==> config.mk <==
export PLATFORM = asap7
export DESIGN_NAME = uart_tx_engine
export DESIGN_NICKNAME = d
export VERILOG_FILES = /design/src/rtl/uart_tx_engine.sv
export SDC_FILE = /design/constraint.sdc
export NUM_CORES = 1
export LEC_CHECK = 0
export BUFFER_PORTS_ARGS = -buffer_cell BUFx2_ASAP7_75t_R
export CAP_MARGIN = 5
export CORE_MARGIN = 2
export CORE_UTILIZATION = 24
export CORNER = TC
export DETAILED_ROUTE_END_ITERATION = 16
export PLACE_DENSITY = 0.4
export SYNTH_ARGS = -nofsm -noshare
export SYNTH_HDL_FRONTEND = slang
export SYNTH_SLANG_ARGS = --single-unit
==> constraint.sdc <==
# times in ps, capacitances in fF
create_clock -name i_clk -period 360 [get_ports i_clk]
set_clock_uncertainty 20 [all_clocks]
set_input_delay 18 -clock i_clk [delete_from_list [all_inputs] [get_ports i_clk]]
set_output_delay 18 -clock i_clk [all_outputs]
set_load 2 [all_outputs]
==> src/rtl/uart_tx_engine.sv <==
// -----------------------------------------------------------------------------
// uart_tx_engine
//   Serialises one payload per frame: start bit, DATA_BITS data bits (LSB
//   first), optional even/odd parity bit, STOP_BITS stop bits. Every bit lasts
//   CLKS_PER_BIT clocks. All outputs are registered.
//
//   Optional feature macro: UART_TX_BREAK_EN
//     Adds i_break_req and a BREAK state that holds the line low while the
//     request is high. Only entered from IDLE; wins over i_tx_valid.
//
// Ports
//   i_clk          clock, all logic on posedge
//   i_reset        synchronous active-high reset
//   i_tx_data      payload, latched on acceptance
//   i_tx_valid     payload request
//   o_tx_ready     high only in IDLE
//   i_parity_mode  00 none, 01 even, 10 odd, 11 none; latched on acceptance
//   i_break_req    (UART_TX_BREAK_EN only) hold line in break
//   o_tx           serial line, idle high
//   o_tx_busy      high while a frame or break is on the line
//   o_tx_done      one-cycle pulse when the stop bit(s) complete
// -----------------------------------------------------------------------------
module uart_tx_engine #(
  parameter int DATA_BITS    = 8,
  parameter int CLKS_PER_BIT = 868,
  parameter int STOP_BITS    = 1
) (
  input  logic                 i_clk,
  input  logic                 i_reset,
  input  logic [DATA_BITS-1:0] i_tx_data,
  input  logic                 i_tx_valid,
  output logic                 o_tx_ready,
  input  logic [1:0]           i_parity_mode,
`ifdef UART_TX_BREAK_EN
  input  logic                 i_break_req,
`endif
  output logic                 o_tx,
  output logic                 o_tx_busy,
  output logic                 o_tx_done
);

  localparam int CNT_W = (CLKS_PER_BIT > 1) ? $clog2(CLKS_PER_BIT) : 1;
  localparam int IDX_W = (DATA_BITS > 2) ? $clog2(DATA_BITS) : 2;

  localparam logic [CNT_W-1:0] CNT_LAST  = CNT_W'(CLKS_PER_BIT - 1);
  localparam logic [IDX_W-1:0] DATA_LAST = IDX_W'(DATA_BITS - 1);
  localparam logic [IDX_W-1:0] STOP_LAST = IDX_W'(STOP_BITS - 1);

  typedef enum logic [2:0] {
    S_IDLE,
    S_START,
    S_DATA,
    S_PARITY,
    S_STOP
`ifdef UART_TX_BREAK_EN
    , S_BREAK
`endif
  } state_t;

  state_t                 r_state;
  logic [CNT_W-1:0]       r_clk_cnt;   // clocks elapsed in current bit
  logic [IDX_W-1:0]       r_bit_idx;   // data bit index, reused as stop-bit index
  logic [DATA_BITS-1:0]   r_shift;     // remaining payload, bit 0 is on the line
  logic                   r_par_en;
  logic                   r_par_bit;
  logic                   r_tx;
  logic                   r_busy;
  logic                   r_done;
  logic                   r_ready;

  logic w_bit_end;
  logic w_break;
  logic w_par_en;
  logic w_par_bit;

  assign w_bit_end = (r_clk_cnt == CNT_LAST);
  assign w_par_en  = (i_parity_mode == 2'b01) || (i_parity_mode == 2'b10);
  // Even parity is the XOR of the data; odd parity is its inverse.
  assign w_par_bit = (^i_tx_data) ^ (i_parity_mode == 2'b10);

`ifdef UART_TX_BREAK_EN
  assign w_break = i_break_req;
`else
  assign w_break = 1'b0;
`endif

  always_ff @(posedge i_clk) begin
    if (i_reset) begin
      r_state   <= S_IDLE;
      r_clk_cnt <= '0;
      r_bit_idx <= '0;
      r_shift   <= '0;
      r_par_en  <= 1'b0;
      r_par_bit <= 1'b0;
      r_tx      <= 1'b1;
      r_busy    <= 1'b0;
      r_done    <= 1'b0;
      r_ready   <= 1'b1;
    end else begin
      r_done <= 1'b0;
      case (r_state)
        S_IDLE: begin
          r_clk_cnt <= '0;
          r_bit_idx <= '0;
          if (w_break) begin
`ifdef UART_TX_BREAK_EN
            r_state <= S_BREAK;
            r_tx    <= 1'b0;
            r_busy  <= 1'b1;
            r_ready <= 1'b0;
`endif
          end else if (i_tx_valid) begin
            r_shift   <= i_tx_data;
            r_par_en  <= w_par_en;
            r_par_bit <= w_par_bit;
            r_state   <= S_START;
            r_tx      <= 1'b0;
            r_busy    <= 1'b1;
            r_ready   <= 1'b0;
          end
        end

        S_START: begin
          if (w_bit_end) begin
            r_clk_cnt <= '0;
            r_bit_idx <= '0;
            r_state   <= S_DATA;
            r_tx      <= r_shift[0];
          end else begin
            r_clk_cnt <= r_clk_cnt + 1'b1;
          end
        end

        S_DATA: begin
          if (w_bit_end) begin
            r_clk_cnt <= '0;
            if (r_bit_idx == DATA_LAST) begin
              r_bit_idx <= '0;
              if (r_par_en) begin
                r_state <= S_PARITY;
                r_tx    <= r_par_bit;
              end else begin
                r_state <= S_STOP;
                r_tx    <= 1'b1;
              end
            end else begin
              r_bit_idx <= r_bit_idx + 1'b1;
              r_shift   <= r_shift >> 1;
              r_tx      <= r_shift[1];   // next bit, ahead of the shift
            end
          end else begin
            r_clk_cnt <= r_clk_cnt + 1'b1;
          end
        end

        S_PARITY: begin
          if (w_bit_end) begin
            r_clk_cnt <= '0;
            r_bit_idx <= '0;
            r_state   <= S_STOP;
            r_tx      <= 1'b1;
          end else begin
            r_clk_cnt <= r_clk_cnt + 1'b1;
          end
        end

        S_STOP: begin
          if (w_bit_end) begin
            r_clk_cnt <= '0;
            if (r_bit_idx == STOP_LAST) begin
              // Done pulse coincides with the single IDLE cycle, so a held
              // tx_valid restarts with exactly one high cycle in between.
              r_bit_idx <= '0;
              r_state   <= S_IDLE;
              r_done    <= 1'b1;
              r_busy    <= 1'b0;
              r_ready   <= 1'b1;
              r_tx      <= 1'b1;
            end else begin
              r_bit_idx <= r_bit_idx + 1'b1;
            end
          end else begin
            r_clk_cnt <= r_clk_cnt + 1'b1;
          end
        end

`ifdef UART_TX_BREAK_EN
        S_BREAK: begin
          if (!w_break) begin
            r_state <= S_IDLE;
            r_tx    <= 1'b1;
            r_busy  <= 1'b0;
            r_ready <= 1'b1;
          end
        end
`endif

        default: begin
          r_state <= S_IDLE;
          r_tx    <= 1'b1;
          r_busy  <= 1'b0;
          r_ready <= 1'b1;
        end
      endcase
    end
  end

  assign o_tx       = r_tx;
  assign o_tx_busy  = r_busy;
  assign o_tx_done  = r_done;
  assign o_tx_ready = r_ready;

endmodule

==> out/results.txt, run 1 <==
Overflow left after global routing -> 0
Crit start category -> register
Post-layout util -> 0.294
Synthesized Nets -> 231
Area Overhead vs Synth -> 18.9%
DRC Markers -> 0
Critical Path, Cell by Cell -> INVx1 > OR3x1 > AOI21x1 > NOR2x2 > AOI211x1
DRT antenna net count -> 0
Cell depth of the worst hold path -> 5
Crit share post-route -> 0.880
WP data required -> 382 ps
RSZ-0062 raised after global routing -> no
Pwr Density -> 15500 nW/um^2
Setup TNS -> 0 ps
First drt pass iteration count -> 3
Seq/Total Area, Yosys -> 0.316
Share of Yosys cell area claimed by the top area cell type -> 0.316
Largest net degree at the start of global routing -> 16
Main synth FF type -> DFFHQNx1
Slowest CP cell -> DFFHQNx1
Die X -> 14.7 um
Relative slew slack -> 0.666
DP HPWL -> 436 um
Gr usage total -> 0.0341
Outcome -> complete, no violations
PostCTS Resize Cnt -> 0
Cts bufs inserted -> 5
Fin nets -> 264
Simple-gate share of the synthesized area -> 0.278
Global-route wire length before repair -> 938 um
DRT iter0 DRCs -> 17
Worst r2r path cells -> 5
Die H -> 14.7 um
Maximum clock frequency -> 3.16 GHz
Setup Viol. Count Final -> 0
Placed cell area -> 30.9 sq um
Wirelength per Cell -> 1.78 um
Fin. max-slew vios -> 0
Synthesized cell area -> 27.7 sq um
Tightest Hold Check Type -> input pin to register
Post-synthesis adder-cell area fraction -> 0
Fraction of layout cells with a size suffix above 1 -> 0.421
Inserted Diodes -> 0
Peak VDD IR -> 4970 uV
Reg2reg end -> r_shift[5]
Hold Crit Endpoint -> r_shift[1]
# port buffers -> 16
Post-route design area -> 32.9 sq um
Filler instances -> 545
Post-Syn Area per Cell -> 0.127 sq um
I/O pins -> 17
Most common cell in the netlist -> DFFHQNx1
Worst setup path class -> register to register
Compound-cell area share of the yosys netlist -> 0.282
Post-Synthesis Cells -> 218
Post-synthesis xor/xnor area fraction -> 0.0637
Worst skew pair latency -> 56 ps
Core region area -> 112 sq um
Main combinational cell family by area after synthesis -> compound AO/OA/AOI/OAI gates
Cell taking the most area after synthesis -> DFFHQNx1
Worst-margin pin slew -> 107 ps
Lkg Pwr -> 0.0270 uW
Worst Min Path Start -> i_tx_data[1]
R2r setup slk -> 43 ps
Source of the worst register-to-register timing path -> r_state[0]
# rows -> 39
Synth cell types -> 36
CTS clk-pin slew, worst paths -> 23 ps
Vias in the first global route -> 1890
CP peak stage delay -> 89 ps
Initial Util -> 0.247
Warning count from the yosys run -> 1
DR vias/cell -> 6.04
Final hold violations -> 0
WL final -> 586 um
Worst Path Arrival -> 339 ps
CTS H-Tree Depth -> 2
Critical Path Fanout Max -> 9
Worst setup EP type -> register
Bufs on Longest Clock Path -> 2
Die Footprint -> 217 sq um
Vias -> 1994
Clk root buf -> BUFx4
CTS tree -> built
Top post-synthesis cells by area -> DFFHQNx1 (32%), OA21x2 (9.6%), AND3x1 (5.1%)
Max Cap Viol -> 0
GP Congestion -> 0.538
Fin crit period -> 317 ps
CTS Sinks -> 30
Flop and latch count out of synthesis -> 30
Leading cell types by count after synthesis -> DFFHQNx1 (30), OA21x2 (26), INVx1 (20)
Async SR Flop Fraction -> 0
cell families after synthesis:
family	count (synthesis)
buffers and inverters	30
DFF	30
and+or+nand+nor	80
AOI/OAI and AO/OA	67
xor gates and xnor gates	11
placed cells by master (no fill, tap or decap), drive strengths merged:
cell    count
BUF        42
DFFHQN     30
OA21       26
INV        22
AND3       16
NAND2      16
OR3        11
AO21       11
AND2        9
XNOR2       7
AOI21       7
AOI211      7
OA211       5
NOR2        5
OR2         5
AND4        4
OR5         4
OAI21       4
XOR2        4
OR4         4
AND5        3
NOR3        2
AO32        2
AO221       2
NAND3       1
OA22        1
OA31        1
AOI221      1
registers in the layout, indices dropped and copies added (netlist names):
register	count
r_state	3
r_bit_idx	3
r_par_en	1
o_tx	1
o_tx_busy	1
r_clk_cnt	10
r_par_bit	1
o_tx_ready	1
r_shift	8
o_tx_done	1
area by class of cell:
class / count / area, sq um / area share
inverter: 21 / 0.933 / 0.0284
clock inverter: 1 / 0.0729 / 0.00222
sequential: 30 / 8.75 / 0.266
tap: 78 / 2.27 / 0.0691
timing repair buffer: 35 / 2.68 / 0.0815
clock buffer: 7 / 0.919 / 0.0279
multi-input combinational: 158 / 17.3 / 0.525
report_power, final:
| part | switching (uW) | internal, uW | total [uW] |
|---|---|---|---|
| Sequential | 26.2 | 146 | 173 |
| Combinational | 122 | 127 | 249 |
| Clock | 38.1 | 49.3 | 87.4 |
worst max-delay path by stage:
stage	startpoint	endpoint	slack (ps)	cells past startpoint
final	r_state[0]	r_shift[5]	43	5
after global routing	r_state[0]	r_shift[5]	31	5
after CTS	r_state[0]	r_shift[5]	43	5
after detailed placement	r_clk_cnt[6]	o_tx_ready	43	5
after global placement	r_clk_cnt[6]	o_tx_ready	42	5
after floorplan	r_clk_cnt[5]	o_tx_done	60	5
critical path: cells and delay by family, from the launching register on:
kind                   cells  cell delay (ps)
flip-flops                 1               89
AND/OR/NAND/NOR            2               90
buffers and inverters      1               27
AO/OA/AOI/OAI              2               73
per-layer routing:
metal / share of wire / global-route usage / wire (um)
M2: 0.48 / 0.0783 / 280
M4: 0.041 / 0.0121 / 24
M5: 0.029 / 0.0120 / 17
M3: 0.45 / 0.0644 / 263
M7: 0 / 0 / 0
M6: 0 / 0 / 0
metrics by stage:
| step | instances | hold WS (ps) | total power [uW] | worst slack (ps) |
|---|---|---|---|---|
| 6_report | 330 | 6.33 | 509 | 43.2 |
| 5_1_grt | 330 | 5.58 | 530 | 31.3 |
| 4_1_cts | 330 | 5.73 | 514 | 43.4 |
| 3_5_place_dp | 308 | 38.5 | 426 | 43.3 |
| 3_3_place_gp | 308 | 38.7 | 428 | 41.9 |
| 2_1_floorplan | 218 | 6.01 | 398 | 59.9 |
repair_timing:
item                                   4_1_cts  5_1_grt
endpoints found under the hold margin       15        0
hold buffers                                14        0
setup buffers                                0        0
(Power assumes the default switching activity.)
==> run 2: changes to the inputs <==
--- a/config.mk
+++ b/config.mk
@@ -5,6 +5,7 @@
 export SDC_FILE = /design/constraint.sdc
 export NUM_CORES = 1
 export LEC_CHECK = 0
+export ABC_AREA = 1
 export BUFFER_PORTS_ARGS = -buffer_cell BUFx2_ASAP7_75t_R
 export CAP_MARGIN = 5
 export CORE_MARGIN = 2
==> run 2 against run 1 <==
Die area up 5.0%. Routed wire length down 0.34%. Non-clock buffer count down 10. Setup slack better by 4.4 ps. Clock power down 28%.
==> out/results.txt, run 2 <==
Seq/Total Area, Yosys -> 0.295
Fin. max-slew vios -> 0
Clk root buf -> BUFx4
Most frequent cells in the layout -> DFFHQNx1 (30), INVx1 (29), BUFx2 (26)
Top post-synthesis cells by area -> DFFHQNx1 (30%), NAND2x1 (7.1%), AOI21x1 (6.7%)
Main combinational cell family by area after synthesis -> simple AND/OR/NAND/NOR gates
Compound-cell area share of the yosys netlist -> 0.258
Critical Path Fanout Max -> 17
Critical path launch point -> r_state[1]
Global-route wire length before repair -> 938 um
Crit path capture -> r_state[2]
Worst hold slack -> 1.13 ps
Largest registers -> r_clk_cnt: 10 flops, r_shift: 8 flops
PostCTS Resize Cnt -> 0
Post-CTS setup buffers -> 0
Peak VDD IR -> 5060 uV
Placed cell area -> 32.4 sq um
Post-synthesis adder-cell area fraction -> 0
Register area -> 8.75 sq um
Share of Yosys cell area claimed by the top area cell type -> 0.295
Post-Syn Area per Cell -> 0.123 sq um
Most flops, register -> r_clk_cnt
Fraction of layout cells with a size suffix above 1 -> 0.345
Setup Viol. Count Final -> 0
Cts bufs inserted -> 5
Inserted Diodes -> 0
Filler instances -> 543
Post-synthesis xor/xnor area fraction -> 0.0487
Overflow left after global routing -> 0
Top cell by count, worst path -> AOI21x1
# rows -> 40
Vias -> 1986
Worst skew pair latency -> 54 ps
GP Congestion -> 0.525
Final hold violations -> 0
CTS H-Tree Depth -> 2
Post-layout util -> 0.283
DRC Markers -> 0
Leading cell type in the layout, fill and taps excluded -> DFFHQNx1
# port buffers -> 16
CTS Sinks -> 30
Die Footprint -> 228 sq um
Cell taking the most area after synthesis -> DFFHQNx1
Synth cell types -> 36
WL final -> 584 um
RSZ-0062 raised after global routing -> no
CP peak stage delay -> 71 ps
Net Switching -> 193 uW
Post-route design area -> 33.7 sq um
Clock Power Share -> 0.136
Worst-margin pin slew -> 85.3 ps
Share of power burned in registers -> 0.344
Cells after DPL -> 332
Fin crit period -> 312 ps
Relative slew slack -> 0.734
Outcome -> complete, no violations
Hold Buf Count CTS -> 8
Worst Path Arrival -> 341 ps
Synthesized cell area -> 29.6 sq um
Crit start category -> register
CTS clk-pin slew, worst paths -> 19 ps
I/O pins -> 17
Initial Util -> 0.249
Warning count from the yosys run -> 1
Die X -> 15.1 um
Tightest Hold Check Type -> input pin to register
Maximum clock frequency -> 3.20 GHz
Reg2reg end -> r_state[2]
Most common cell in the netlist -> DFFHQNx1
WP data required -> 389 ps
Simple-gate share of the synthesized area -> 0.309
CTS tree -> built
DR vias/cell -> 5.72
Max reg flops -> 10
R2r setup slk -> 48 ps
Post-Synthesis Cells -> 241
Die H -> 15.1 um
Largest net degree at the start of global routing -> 18
Max Cap Viol -> 0
Multi-input logic area -> 18.2 sq um
Critical Path, Cell by Cell -> INVx3 > AND3x2 > INVx8 > AOI21x1 > NOR3x2 > NAND3x1 > AOI21x1
DP HPWL -> 459 um
Gr usage total -> 0.0317
Vias in the first global route -> 1861
Setup TNS -> 0 ps
Async SR Flop Fraction -> 0
Worst setup path class -> register to register
Source of the worst register-to-register timing path -> r_state[1]
Area Overhead vs Synth -> 13.6%
Cell Int Power -> 274 uW
Wirelength per Cell -> 1.68 um
Sw Share -> 0.413
Layout Cells excl Fill -> 347
Lkg Pwr -> 0.0276 uW
Worst setup EP type -> register
Worst r2r path cells -> 7
Leading cell types by count after synthesis -> DFFHQNx1 (30), INVx1 (29), NAND2x1 (24)
Slowest CP cell -> DFFHQNx1
Synthesized Nets -> 254
DRT antenna net count -> 0
Pwr Density -> 13900 nW/um^2
Crit share post-route -> 0.868
Core region area -> 119 sq um
Fin nets -> 280
DRT iter0 DRCs -> 59
First drt pass iteration count -> 3
Bufs on Longest Clock Path -> 2
Combinational share of power -> 0.521
Main synth FF type -> DFFHQNx1
Flop and latch count out of synthesis -> 30
[run 2: cell types whose count changed after synthesis, moves of 6 or more]
cell      before  now
NOR2x1         4   15
AOI21x1        7   17
INVx1         20   29
NAND2x1       15   24
AND3x1        16    8
OAI21x1        4   12
OA21x2        26   19
XNOR2x2        7    0
AOI211x1       7    1
[run 2: through the flow]
| step | total power [uW] | setup slack (ps) |
|---|---|---|
| global route | 489 | 33.8 |
| global placement | 410 | 53.1 |
| CTS | 472 | 47.9 |
| finish | 467 | 47.6 |
| detailed placement | 409 | 50.7 |
| floorplan | 385 | 82.7 |
[run 2: logic make-up (layout without fill, tap and decap cells)]
logic type,count (synthesis),after routing
AOI/OAI and AO/OA,71,71
xor gates and xnor gates,9,9
buffers and inverters,43,69
DFF,30,30
and+or+nand+nor,88,88
[run 2: final cells by class]
class                      count  share of cell area
tap                           80              0.0693
clock buffer                   7              0.0195
inverter                      37              0.0555
sequential                    30               0.260
multi-input combinational    168               0.541
timing repair buffer          25              0.0546
[run 2: worst min path at each step]
stage / from / depth (start not counted) / slack (ps) / endpoint
after global routing: i_tx_data[4] / 5 / 1 / r_shift[4]
after CTS: i_tx_data[7] / 4 / 0.4 / r_shift[7]
after global placement: o_tx_ready / 3 / 42 / o_tx_ready
after floorplan: i_reset / 2 / 21 / r_shift[0]
after detailed placement: r_bit_idx[0] / 1 / 43 / r_bit_idx[0]
final: i_tx_data[4] / 5 / 1 / r_shift[4]
[run 2: critical path: cells and delay by family, from the launching register on]
| family | cells | cell delay, ps |
|---|---|---|
| buffers and inverters | 2 | 44 |
| AO/OA/AOI/OAI | 2 | 57 |
| flip-flops | 1 | 71 |
| AND/OR/NAND/NOR | 3 | 111 |
[run 2: power by group through the flow]
stage	clock, uW	combinational, uW	sequential [uW]
3_3_place_gp	0	245	165
2_1_floorplan	0	224	161
3_5_place_dp	0	244	165
6_report	63.3	243	161
5_1_grt	69.1	258	162
4_1_cts	65.6	246	161
[run 2: per-layer routing]
layer	vias to the layer above	routed length [um]	global-route usage
M6	0	0	0
M4	11	27	0.0122
M5	0	10	0.00755
M7	-	0	0
M3	45	262	0.0572
M1	844	-	-
M2	1086	284	0.0774
==> run 3: changes to the inputs <==
--- a/config.mk
+++ b/config.mk
@@ -9,10 +9,10 @@
 export BUFFER_PORTS_ARGS = -buffer_cell BUFx2_ASAP7_75t_R
 export CAP_MARGIN = 5
 export CORE_MARGIN = 2
-export CORE_UTILIZATION = 24
+export CORE_UTILIZATION = 35
 export CORNER = TC
 export DETAILED_ROUTE_END_ITERATION = 16
-export PLACE_DENSITY = 0.4
+export PLACE_DENSITY = 0.52
 export SYNTH_ARGS = -nofsm -noshare
 export SYNTH_HDL_FRONTEND = slang
 export SYNTH_SLANG_ARGS = --single-unit
==> run 3 against run 2 <==
Final cell count down 2.0%. Die area down 24%. First-iteration DRC count fell by 36%. Critical path depth stayed put. Cell area increased by 0.39%. Sequential share of layout area decreased by 0.10 points. Worst hold slack improved by 7.9 ps. Setup slack lost 1.6 ps. Sequential cell count unchanged.
==> out/results.txt, run 3 (synthesis results as in run 2) <==
Die Footprint -> 174 sq um
Inserted Diodes -> 0
Vias -> 1945
R2r setup slk -> 46 ps
Peak VDD IR -> 2720 uV
Net Switching -> 193 uW
Wirelength per Cell -> 1.55 um
Critical path launch point -> r_state[1]
M2 Use GR -> 0.0876
# rows -> 33
Worst path top cell family by delay -> simple AND/OR/NAND/NOR gates
Crit share post-route -> 0.872
Tightest Hold Check Type -> input pin to register
Largest registers -> r_clk_cnt: 10 flops, r_shift: 8 flops
DR vias/cell -> 5.72
Clk root buf -> BUFx2
WP data required -> 386 ps
DRT antenna net count -> 0
Die X -> 13.2 um
Critical Path Fanout Max -> 17
Worst Path Arrival -> 340 ps
Combinational share of power -> 0.515
Bufs on Longest Clock Path -> 2
Share of power burned in registers -> 0.340
Cts bufs inserted -> 5
Placed cell area -> 32.0 sq um
Critical Path, Cell by Cell -> INVx3 > AND3x2 > INVx8 > AOI21x1 > NOR3x2 > NAND3x1 > AOI21x1
Worst setup path class -> register to register
Initial Util -> 0.364
Source of the worst register-to-register timing path -> r_state[1]
Fin crit period -> 314 ps
Post-layout util -> 0.415
Die H -> 13.2 um
Overflow left after global routing -> 0
Most frequent cells in the layout -> BUFx2 (36), DFFHQNx1 (30), INVx1 (29)
Max reg flops -> 10
CTS Sinks -> 30
Sw Share -> 0.410
Vias in the first global route -> 1928
Setup Viol. Count Final -> 0
Cell Int Power -> 277 uW
Pwr Density -> 13900 nW/um^2
Largest net degree at the start of global routing -> 18
CTS tree -> built
Crit start category -> register
Worst r2r path cells -> 7
Slowest CP cell -> DFFHQNx1
Register area -> 8.75 sq um
CP peak stage delay -> 74 ps
Crit path capture -> r_state[2]
Post-route design area -> 33.8 sq um
Multi-input logic area -> 18.2 sq um
Global-route M3 utilization -> 0.0721
I/O pins -> 17
Leading cell type in the layout, fill and taps excluded -> BUFx2
Maximum clock frequency -> 3.18 GHz
First drt pass iteration count -> 3
PostCTS Resize Cnt -> 0
Worst setup EP type -> register
Relative slew slack -> 0.745
DRC Markers -> 0
CTS clk-pin slew, worst paths -> 30 ps
Top cell by count, worst path -> AOI21x1
Filler instances -> 425
Final hold violations -> 0
Worst-margin pin slew -> 81.5 ps
Hold Buf Count CTS -> 14
Most Crowded Layer GR -> M2
Setup TNS -> 0 ps
Outcome -> complete, no violations
DP HPWL -> 417 um
GP Congestion -> 0.556
Max Cap Viol -> 0
# port buffers -> 16
Worst skew pair latency -> 51 ps
Global-route wire length before repair -> 885 um
CTS H-Tree Depth -> 2
Gr usage total -> 0.0378
GR Layer Usage M4 -> 0.0143
Worst hold slack -> 9.08 ps
Clock Power Share -> 0.144
Core region area -> 81.3 sq um
WL final -> 527 um
DRT iter0 DRCs -> 38
CP bufs+invs -> 2
Area Overhead vs Synth -> 14.1%
Lkg Pwr -> 0.0281 uW
Critical Path Stages -> 7
Fin. max-slew vios -> 0
RSZ-0062 raised after global routing -> no
Fraction of layout cells with a size suffix above 1 -> 0.361
Post-CTS setup buffers -> 0
Cell depth of the worst hold path -> 4
Most flops, register -> r_clk_cnt
Reg2reg end -> r_state[2]
Fin nets -> 286
[run 3: worst min-delay path by stage]
stage | start | to | slack, ps
3_3_place_gp | r_bit_idx[0] | r_bit_idx[0] | 42
3_5_place_dp | r_bit_idx[0] | r_bit_idx[0] | 43
6_report | i_reset | r_clk_cnt[7] | 9
2_1_floorplan | i_reset | r_shift[0] | 21
5_1_grt | i_parity_mode[1] | r_par_en | 8
4_1_cts | i_parity_mode[1] | r_par_en | 8
[run 3: final cells by class]
cell class | instances | share of cell area
Tap cell | 66 | 0.0570
Inverter | 37 | 0.0552
Timing Repair Buffer | 31 | 0.0673
Multi-Input combinational cell | 168 | 0.539
Clock buffer | 8 | 0.0224
Sequential cell | 30 | 0.259
[run 3: per-layer routing]
layer	vias to the layer above	part of all wire	wire length (um)
M6	0	0	0
M1	858	-	-
M3	51	0.46	242
M7	-	0	0
M5	0	0.019	10
M4	8	0.053	28
M2	1028	0.47	246
[run 3: power by group through the flow]
stage,combinational [uW],sequential [uW],clock (uW)
floorplan,224,161,0
global placement,242,165,0
detailed placement,241,165,0
CTS,245,160,70.0
global route,256,162,72.5
finish,242,160,67.8
[run 3: worst reg2reg max path, delay by kind of cell (launching register included)]
kind | cells | stage delay, ps
flops | 1 | 74
simple gates | 3 | 113
compound gates | 2 | 57
buf+inv | 2 | 46
[run 3: stage by stage]
stage / setup slack [ps] / std cells / total power (uW)
floorplan: 82.7 / 241 / 385
global placement: 58.1 / 318 / 407
detailed placement: 51.0 / 318 / 406
CTS: 46.4 / 340 / 475
global route: 31.9 / 340 / 491
finish: 46.0 / 340 / 470
